==> src/rtl/vending_machine_fsm.sv <==
// Single-product (15 unit) coin controller: 5/10 coins, cancel refunds held credit.
// One coin event per cycle; the next state and the y/z pulses are registered together.
module vending_machine_fsm (
  input  logic       clock,
  input  logic       reset,
  input  logic [1:0] x,
  output logic       y,
  output logic [1:0] z
);

  localparam logic [1:0] S0  = 2'b00;
  localparam logic [1:0] S5  = 2'b01;
  localparam logic [1:0] S10 = 2'b10;

  localparam logic [1:0] X_NONE   = 2'b00;
  localparam logic [1:0] X_COIN5  = 2'b01;
  localparam logic [1:0] X_COIN10 = 2'b10;
  localparam logic [1:0] X_CANCEL = 2'b11;

  logic [1:0] state;
  logic [1:0] state_nxt;
  logic       y_nxt;
  logic [1:0] z_nxt;

  always_comb begin
    state_nxt = S0;
    y_nxt     = 1'b0;
    z_nxt     = 2'b00;
    case (state)
      S0: begin
        case (x)
          X_COIN5:  state_nxt = S5;
          X_COIN10: state_nxt = S10;
          default:  state_nxt = S0;
        endcase
      end
      S5: begin
        case (x)
          X_NONE:   state_nxt = S5;
          X_COIN5:  state_nxt = S10;
          X_COIN10: y_nxt = 1'b1;
          X_CANCEL: z_nxt = 2'b01;
          default:  state_nxt = S0;
        endcase
      end
      S10: begin
        case (x)
          X_NONE:   state_nxt = S10;
          X_COIN5:  y_nxt = 1'b1;
          X_COIN10: begin
            y_nxt = 1'b1;
            z_nxt = 2'b01;
          end
          X_CANCEL: z_nxt = 2'b10;
          default:  state_nxt = S0;
        endcase
      end
      // Unused encoding drops back to S0 with quiet outputs.
      default: begin
        state_nxt = S0;
      end
    endcase
  end

  always_ff @(posedge clock) begin
    if (!reset) begin
      state <= S0;
      y     <= 1'b0;
      z     <= 2'b00;
    end else begin
      state <= state_nxt;
      y     <= y_nxt;
      z     <= z_nxt;
    end
  end

endmodule

==> config.mk <==
export PLATFORM = ihp-sg13g2
export DESIGN_NAME = vending_machine_fsm
export DESIGN_NICKNAME = d
export VERILOG_FILES = /design/src/rtl/vending_machine_fsm.sv
export SDC_FILE = /design/constraint.sdc
export NUM_CORES = 1
export LEC_CHECK = 0
export ABC_AREA = 0
export BUFFER_PORTS_ARGS = -buffer_cell sg13g2_buf_2
export CORE_AREA = 20 20 83 86
export DETAILED_ROUTE_END_ITERATION = 16
export DIE_AREA = 0 0 103 106
export PLACE_DENSITY_LB_ADDON = 0.25
export SLEW_MARGIN = 20
export SYNTH_ARGS = -nofsm -noshare
export SYNTH_HDL_FRONTEND = slang
export SYNTH_SLANG_ARGS = --single-unit
==> constraint.sdc <==
create_clock -name clock -period 0.8 [get_ports clock]
set_clock_uncertainty 0.05 [all_clocks]
set_input_delay 0.08 -clock clock [delete_from_list [all_inputs] [get_ports clock]]
set_output_delay 0.08 -clock clock [all_outputs]
set_load 0.005 [all_outputs]
# ---- Word-level counts from Yosys, hierarchy flattened
# Index checks and enable logic that the tools add are counted.
# W data, S select, Z words.
dict set report word_totals {
  regBits 5
  in_bits 4
  output_inout_bits 3
  elab_cells 21
}
dict set report classes {
  eq_ne 5
  n_mux 10
  reduce_logical 3
}
# operator count
set op_table {}
lappend op_table {{$pmux W2 S2} 4}
lappend op_table {{$eq A2 B2 Y1 const B} 3}
lappend op_table {{$pmux W2 S3} 1}
lappend op_table {{$eq A2 B1 Y1 const B} 2}
lappend op_table {{$logic_not A2 Y1} 2}
lappend op_table {{$mux W1} 3}
lappend op_table {{$mux W2} 1}
lappend op_table {{$pmux W1 S2} 1}
lappend op_table {{$reduce_or A2 Y1} 1}

# ---- Logic depth before layout (Yosys ltp)
# Gate-level depths: netlist of run 1.
dict set report logic_depth {
  ltp_word 4
  depth_mapped 3
  ltp_nobuf 3
}

# ---- Worst setup path after synthesis of run 1
# OpenSTA, ideal clock, no wires.
dict set report synth_timing {
  path_type {register to register}
  from {register state[1]}
  to {register z[0]}
  setup_ps 118
  arrival_time_ps 536
  required_time_ps 632
  slack_ps 97
  stages_incl_launch_ff 4
  n_path_buf 0
  period_less_slack_ps 703
  path_cell_list {dfrbpq_1 nor2b_2 mux2_1 and3_1}
}
dict set report synth_via {
  elab_chain_cells 2
  elab_cells_between_ends 3
  cone_classes {2 x eq/ne; 1 x mux}
}
# item line_no
set synth_rtl {}
lappend synth_rtl {{from (decl)} 20} ;# logic [1:0] state;
lappend synth_rtl {{from (signal assigned)} 71} ;# state <= state_nxt;
lappend synth_rtl {{$eq A2 B2 Y1 / $eq A2 B1 Y1 (equally long branches)} 29} ;# case (state)
lappend synth_rtl {{$pmux W2 S2 *} 29}
lappend synth_rtl {{to (signal assigned)} 73} ;# z <= z_nxt;
lappend synth_rtl {{to (decl)} 8} ;# output logic [1:0] z
# Mark *: on every way between the ends. The rest lies on a longest branch, timed or not.
# A chain may end at the register's enable or synchronous reset.

# ---- Final worst setup path of run 1
# Same ends and word-level chain as after synthesis.

==> results.cfg, run 1 <==
[cts]
ctsHoldBuffers = 0
clockBufferDepth = 2
cts.sink_count = 5
ctsHtreeMaxLevel = 1
cts_buffers = 3
clk_transition_reported_paths_ns = 0.04
tritoncts = built
cts_resized = 0
root_buffer = sg13g2_buf_2
worst_skew_pair.late_latency_ns = 0.14
post-cts-setup-buffers = 0

[setup_path]
crit_chain = nor2b_2 > mux2_1 > and3_1
worst_r2r_endpoint = z[0]
arrival_ns = 0.73
worst-r2r-setup-slack_ns = 0.04
critical_path_class = register to register
worst_ep_required_time_ns = 0.77
worst_path_dominant_cell_family = simple AND/OR/NAND/NOR gates
worst_path_largest_cell_delay_ns = 0.23
setup.worst_path.end_class = register
reg2reg_path_depth = 3
r2r_start = state[1]
cpMaxStageDelayCell = sg13g2_dfrbpq_1
worst-path-buf-inv = 0
worst-path-max-fanout = 4
cp-start-kind = register

[sta]
total_count_of_hold_check_failures_in_the_final_report = 0
share_of_the_clock_period_used_by_the_worst_path = 0.953
max-slew-margin-rel = 0.958
hold_slack_ns = 0.0651
setup_viol = 0
worst-slew-pin-transition_ns = 0.105
timing.setup.tns_ns = 0
fmaxAchievable_mhz = 1310
final-max-slew-violation-count = 0
max_fanout_violation_count = 0
setup_repair_after_global_routing_missed_its_margin = no
period_minus_slack_ns = 0.762

[die]
chipHeight_um = 106
die_w_um = 103
fp.dieArea_um2 = 10900
ioPinCount = 7
floorplan.core_area_um2 = 3770
tap-cell-count = 0
floorplan.initialDensity = 0.118
core.rowCount = 16

[place]
gp_routability_congestion = 0.482
post_dp_cell_area_um2 = 535
buffer_ports.inserted = 6
hpwl_um = 596

[yosys]
avgSynthCellArea_um2 = 19.3
synth_area_leader_cell = sg13g2_dfrbpq_1
synth.cell_area_um2 = 445
netlist_top_cells_count = 5 x sg13g2_dfrbpq_1, 3 x sg13g2_nor2_1
synth_top_cell_area_share = 0.551
yosys_warnings = 1
synthesis.instances = 23
sequential_share_of_the_synthesized_area = 0.551
yosys-top-cells-area = sg13g2_dfrbpq_1 55%, sg13g2_xor2_1 6.5%, sg13g2_nor2b_2 5.7%
yosys.cell_count.top_type = sg13g2_dfrbpq_1
synth.lib_cells_used.distinct = 13
postSynth.topFlopCell = sg13g2_dfrbpq_1
ys_ff_latch = 5

[pwr]
comb_power_share = 0.082
share_clk_of_total_power = 0.256
report.power.total_mw = 0.533
worst_ir_drop_vdd_uv = 1210
cellPowerDensity_nw_per_um2 = 939
p_leak_nw = 200
power.internal_mw = 0.449
p_seq_frac = 0.663
psw_mw = 0.0836
power_switching_share = 0.157

[drt]
detailroute.via_count = 181
wl_per_cell_um = 19.0
ant_nets = 0
totalWireLength_um = 722
viasPerCell = 4.76
drt-pass1-iter-count = 2
drt-initial-drc-count = 1
drc = 0

[final_layout]
finalNetCount = 43
antenna_cells = 0
post-route-util = 0.150
layout-drive-gt1-share = 0.289
flow.area_growth_from_synthesis_pct = 27.8
final_cell_area_um2 = 568

[grt]
grt_antenna_before_repair = 0
grt_pass1_vias = 191
grt_overflow = 0
pin_count_of_the_biggest_net_entering_global_routing = 8
globalRouteTotalUtil = 0.0107
grt_first_pass_wirelength_um = 1040

[hold_path]
timing.hold.worst_path_depth = 2
worstHoldEndpoint = z[0]
hold_class = input pin to register
worstHoldStart = reset

[run]
timing.max_cap.violations = 0

[run_status]
run_status = completed
sequential cells by signal, indices dropped and copies added, names as in the netlist:
name and flops:
state 2, z 2, y 1
cell type report:
| class | instances | area, µm² |
|---|---|---|
| tie cells | 5 | 36.3 |
| multi-input cells | 16 | 187 |
| clock inverters | 1 | 5.44 |
| inverters | 1 | 5.44 |
| clock buffers | 3 | 27.2 |
| flip-flops and latches | 5 | 245 |
| repair buffers | 7 | 61.7 |
| fillers | 286 | 3210 |
how the worst max path moves through the flow:
stage              from  cells past startpoint  slack, ns   end
2_1_floorplan  state[1]                      3        0.1  z[0]
3_3_place_gp   state[1]                      3       0.04  z[0]
3_5_place_dp   state[1]                      3       0.04  z[0]
4_1_cts        state[1]                      3       0.03  z[0]
5_1_grt        state[1]                      3       0.02  z[0]
6_report       state[1]                      3       0.04  z[0]
placed cells by master (no fill, tap or decap):
| cell | Yosys | routed |
|---|---|---|
| sg13g2_a22oi_1 | 2 | 2 |
| sg13g2_and3_1 | 1 | 1 |
| sg13g2_and4_1 | 1 | 1 |
| sg13g2_buf_1 | 0 | 1 |
| sg13g2_buf_2 | 0 | 9 |
| sg13g2_dfrbpq_1 | 5 | 5 |
| sg13g2_inv_1 | 1 | 2 |
| sg13g2_mux2_1 | 1 | 1 |
| sg13g2_nor2_1 | 3 | 3 |
| sg13g2_nor2b_1 | 2 | 2 |
| sg13g2_nor2b_2 | 2 | 2 |
| sg13g2_nor4_1 | 1 | 1 |
| sg13g2_tiehi | 1 | 5 |
| sg13g2_xnor2_1 | 1 | 1 |
| sg13g2_xor2_1 | 2 | 2 |
per-stage QoR:
| stage | worst slack [ns] | cells |
|---|---|---|
| 3_3_place_gp | 0.0402 | 34 |
| 4_1_cts | 0.0305 | 38 |
| 3_5_place_dp | 0.0440 | 34 |
| 6_report | 0.0380 | 38 |
| 2_1_floorplan | 0.0966 | 27 |
| 5_1_grt | 0.0160 | 38 |
cells by family after synthesis:
group	Yosys count	synth area share
simple gates	10	0.233
flops	5	0.551
xor+xnor	3	0.0980
compound gates	2	0.0488
mux	1	0.0408
buf+inv	1	0.0122
other cells	1	0.0163
power groups by stage:
stage	clock network, mW	registers (mW)	logic, mW
2_1_floorplan	0	0.357	0.0263
5_1_grt	0.151	0.354	0.0479
3_5_place_dp	0	0.357	0.0439
3_3_place_gp	0	0.357	0.0438
6_report	0.136	0.353	0.0436
4_1_cts	0.141	0.353	0.0441
metal layers:
metal   vias to the layer above  global-route usage  routed length, µm
Metal5                        -                   0                  0
Metal4                        0                   0                  0
Metal3                        0              0.0184                346
Metal1                      106                   -                  -
Metal2                       75              0.0253                376
(Power assumes the default switching activity.)
==> run 2, diff against run 1 <==
==> constraint.sdc (replaced) <==
create_clock -name clock -period 0.9 [get_ports clock]
set_clock_uncertainty 0.05 [all_clocks]
set_input_delay 0.09 -clock clock [delete_from_list [all_inputs] [get_ports clock]]
set_output_delay 0.09 -clock clock [all_outputs]
set_load 0.005 [all_outputs]
==> run 2 against run 1 <==
Compared with the run above: die area unchanged; sequential share of layout area increased by 0.56 points; fmax decreased by 1.3%; total power shrank 11%; non-clock buffer count down 1; sequential power decreased by 11%; hold slack gained 0.0095 ns; worst setup slack gained 0.090 ns; largest power group unchanged.
==> results.cfg, run 2 (synthesis gave the netlist of run 1 again) <==
[run_status]
run_status = completed

[cts]
ctsHoldBuffers = 0
clockBufferDepth = 2
cts_buffers = 3
clk_transition_reported_paths_ns = 0.04
ctsHtreeMaxLevel = 1
root_buffer = sg13g2_buf_2
cts.sink_count = 5
worst_skew_pair.late_latency_ns = 0.14
cts_resized = 0
post-cts-setup-buffers = 0
tritoncts = built

[pwr]
cellPowerDensity_nw_per_um2 = 844
report.power.total_mw = 0.473
p_leak_nw = 200
worst_ir_drop_vdd_uv = 741

[sta]
hold_slack_ns = 0.0746
final-max-slew-violation-count = 0
max-slew-margin-rel = 0.960
max_fanout_violation_count = 0
fmaxAchievable_mhz = 1300
period_minus_slack_ns = 0.772
setup_repair_after_global_routing_missed_its_margin = no
timing.setup.tns_ns = 0
share_of_the_clock_period_used_by_the_worst_path = 0.858
total_count_of_hold_check_failures_in_the_final_report = 0
setup_viol = 0
setup_ws_ns = 0.128
worst-slew-pin-transition_ns = 0.100

[final_layout]
final_cell_mix = 9 x sg13g2_buf_2, 5 x sg13g2_dfrbpq_1, 5 x sg13g2_tiehi
flow.area_growth_from_synthesis_pct = 26.1
layout_commonest_cell = sg13g2_buf_2
finalNetCount = 42
reg_top3 = state x2, z x2, y x1
fill_cells = 289
post-route-util = 0.149
layout-drive-gt1-share = 0.297
antenna_cells = 0

[drt]
drt-pass1-iter-count = 2
viasPerCell = 4.73
drc = 0
ant_nets = 0
drt-initial-drc-count = 8
wl_per_cell_um = 19.5
totalWireLength_um = 721
detailroute.via_count = 175

[setup_path]
worst-path-max-fanout = 4
critical_path_class = register to register
worst-r2r-setup-slack_ns = 0.13
r2r_start = state[0]
cp-start-kind = register
arrival_ns = 0.74
setup.worst_path.end_class = register
worst_ep_required_time_ns = 0.87
reg2reg_path_depth = 3
worst_r2r_endpoint = z[0]

[grt]
globalRouteTotalUtil = 0.0115
grt_first_pass_wirelength_um = 1100
grt_overflow = 0
grt_antenna_before_repair = 0
grt_pass1_vias = 197
pin_count_of_the_biggest_net_entering_global_routing = 8

[place]
gp_routability_congestion = 0.482
buffer_ports.inserted = 6
dp_worst_slack_ns = 0.145

[die]
chipHeight_um = 106
ioPinCount = 7
core.rowCount = 16
die_w_um = 103
fp.dieArea_um2 = 10900
floorplan.initialDensity = 0.118
tap-cell-count = 0
floorplan.core_area_um2 = 3770

[hold_path]
worstHoldEndpoint = z[0]
worstHoldStart = reset
timing.hold.worst_path_depth = 2
hold_class = input pin to register

[run]
timing.max_cap.violations = 0
run 2: cell types whose count changed in the layout (fill, tap and decap cells not counted), sizes merged:
cell	previous run	this run
buf	10	9
run 2: worst max-delay path by stage:
stage	startpoint	slack [ns]	endpoint	cells past startpoint
after floorplan	state[1]	0.20	z[0]	3
after CTS	state[0]	0.13	z[0]	3
after global routing	state[0]	0.09	z[0]	3
after detailed placement	state[0]	0.14	z[0]	3
final	state[0]	0.13	z[0]	3
after global placement	state[0]	0.14	z[0]	3
run 2: power by group:
part,switching (mW),total [mW],internal [mW]
logic,0.0178,0.0376,0.0197
registers,0.00418,0.315,0.310
clock network,0.0524,0.121,0.0686
total,0.0744,0.473,0.399
run 2: worst max-delay path, cell delays in order, from the launching register on:
cell and delay, ns:
sg13g2_dfrbpq_1 0.23, sg13g2_nor2b_2 0.16, sg13g2_mux2_1 0.11, sg13g2_and3_1 0.11
run 2: per-layer routing:
metal / wire length (µm) / track usage / vias to the layer above
Metal1: - / - / 105
Metal2: 344 / 0.0253 / 70
Metal3: 377 / 0.0211 / 0
Metal4: 0 / 0 / 0
Metal5: 0 / 0 / -
run 2: stage by stage:
step / instances / instance area [µm²]
global route: 37 / 561
floorplan: 27 / 474
finish: 37 / 561
global placement: 33 / 528
CTS: 37 / 561
detailed placement: 33 / 528
run 2: cell type report:
type | count | area [µm²] | share of cell area
Sequential cell | 5 | 245 | 0.437
Multi-Input combinational cell | 16 | 187 | 0.333
Timing Repair Buffer | 6 | 54.4 | 0.0971
Tie cell | 5 | 36.3 | 0.0647
Clock buffer | 3 | 27.2 | 0.0485
Clock inverter | 1 | 5.44 | 0.00971
Inverter | 1 | 5.44 | 0.00971
==> run 3, diff against run 2 <==
--- a/config.mk
+++ b/config.mk
@@ -7,6 +7,8 @@
 export LEC_CHECK = 0
 export ABC_AREA = 0
 export BUFFER_PORTS_ARGS = -buffer_cell sg13g2_buf_2
+export CELL_PAD_IN_SITES_DETAIL_PLACEMENT = 0
+export CELL_PAD_IN_SITES_GLOBAL_PLACEMENT = 2
 export CORE_AREA = 20 20 83 86
 export DETAILED_ROUTE_END_ITERATION = 16
 export DIE_AREA = 0 0 103 106
==> run 3 against run 2 <==
Compared with the run above: combinational power barely moved; clock-buffer cell count did not move; cell area did not move; register-to-register slack barely moved; fmax rose by 1.2%; utilization did not move; flip-flop and latch count did not move; largest power group unchanged; die area did not move; non-clock buffer count did not move; sequential share of layout area did not move; clock power rose by 4%; total power rose by 0.91%.
==> results.cfg, run 3 (synthesis gave the netlist of run 1 again) <==
[drt]
wl_metal2_um = 315
viasPerCell = 4.70
metal4_length_um = 0
drt-initial-drc-count = 7
wl_metal3_um = 423
drt-pass1-iter-count = 2
ant_nets = 0
wl_per_cell_um = 20.0
drc = 0
totalWireLength_um = 739
detailroute.via_count = 174

[sta]
max_fanout_violation_count = 0
total_count_of_hold_check_failures_in_the_final_report = 0
max-slew-margin-rel = 0.960
fmaxAchievable_mhz = 1310
period_minus_slack_ns = 0.762
worst-slew-pin-transition_ns = 0.101
timing.setup.tns_ns = 0
final-max-slew-violation-count = 0
share_of_the_clock_period_used_by_the_worst_path = 0.847
hold_slack_ns = 0.0736
setup_repair_after_global_routing_missed_its_margin = no
setup_viol = 0

[cts]
post-cts-setup-buffers = 0
cts.sink_count = 5
root_buffer = sg13g2_buf_2
clk_transition_reported_paths_ns = 0.04
cts_buffers = 3
ctsHoldBuffers = 0
worst_skew_pair.late_latency_ns = 0.14
tritoncts = built
clockBufferDepth = 2
ctsHtreeMaxLevel = 1
cts_resized = 0

[die]
chipHeight_um = 106
fp.dieArea_um2 = 10900
tap-cell-count = 0
floorplan.core_area_um2 = 3770
ioPinCount = 7
core.rowCount = 16
floorplan.initialDensity = 0.118
die_w_um = 103

[grt]
globalRouteTotalUtil = 0.0111
grt_antenna_before_repair = 0
pin_count_of_the_biggest_net_entering_global_routing = 8
grt_overflow = 0
grt_pass1_vias = 190
grt_first_pass_wirelength_um = 1120

[place]
buffer_ports.inserted = 6
hpwl_um = 604
post_dp_cell_area_um2 = 528
gp_routability_congestion = 0.477

[final_layout]
flow.area_growth_from_synthesis_pct = 26.1
finalNetCount = 42
layout-drive-gt1-share = 0.297
layout_commonest_cell = sg13g2_buf_2
final_cell_area_um2 = 561
antenna_cells = 0
reg_top3 = state x2, z x2, y x1
final_cell_mix = 9 x sg13g2_buf_2, 5 x sg13g2_dfrbpq_1, 5 x sg13g2_tiehi

[setup_path]
setup.worst_path.end_class = register
worst-path-max-fanout = 4
worst-path-buf-inv = 0
critical_path_class = register to register
arrival_ns = 0.74
worst_path_largest_cell_delay_ns = 0.23
r2r_start = state[1]
worst-r2r-setup-slack_ns = 0.14
crit_chain = nor2b_2 > mux2_1 > and3_1
cp-start-kind = register
startpoint_of_the_most_critical_setup_path = state[1]
worst_path_dominant_cell_family = simple AND/OR/NAND/NOR gates
worst_ep_required_time_ns = 0.88
cpMaxStageDelayCell = sg13g2_dfrbpq_1

[pwr]
worst_ir_drop_vdd_uv = 1800
share_clk_of_total_power = 0.263
psw_mw = 0.0787
comb_power_share = 0.079
power_switching_share = 0.165
p_leak_nw = 201
power.internal_mw = 0.399
p_seq_frac = 0.658
cellPowerDensity_nw_per_um2 = 852

[run]
timing.max_cap.violations = 0

[hold_path]
hold_class = input pin to register
worstHoldStart = reset

[run_status]
run_status = completed
## run 3: cell counts in the layout (fill, tap and decap cells not counted)
No cell type changed its count.
## run 3: power groups by stage
stage / clock, mW / combinational (mW) / sequential [mW]
floorplan: 0 / 0.0234 / 0.317
CTS: 0.133 / 0.0377 / 0.314
global placement: 0 / 0.0396 / 0.318
detailed placement: 0 / 0.0376 / 0.318
finish: 0.126 / 0.0376 / 0.314
global route: 0.148 / 0.0420 / 0.314
## run 3: cell type report
type	count	area (µm²)
fill	285	3210
sequential	5	245
multi-input combinational	16	187
timing repair buffer	6	54.4
tie	5	36.3
clock buffer	3	27.2
clock inverter	1	5.44
inverter	1	5.44
## run 3: worst register-to-register path: stages (launching register included)
cell and delay, ns:
sg13g2_dfrbpq_1 0.23, sg13g2_nor2b_2 0.15, sg13g2_mux2_1 0.11, sg13g2_and3_1 0.12
## run 3: final timing paths
path	endpoint	cells after the start
max	z[0]	3
min	z[0]	2
max reg2reg	z[0]	3
min reg2reg	state[0]	1
## run 3: through the flow
step	setup slack, ns	util	std cells	power [mW]
CTS	0.123	0.149	37	0.485
floorplan	0.197	-	27	0.341
global route	0.0875	0.149	37	0.504
finish	0.138	0.149	37	0.478
detailed placement	0.146	0.140	33	0.355
global placement	0.137	0.140	33	0.357
## run 3: layer usage
metal	GRT usage	up-vias	part of all wire
Metal3	0.0240	0	0.57
Metal1	-	104	-
Metal5	0	-	0
Metal4	0	0	0
Metal2	0.0193	70	0.43
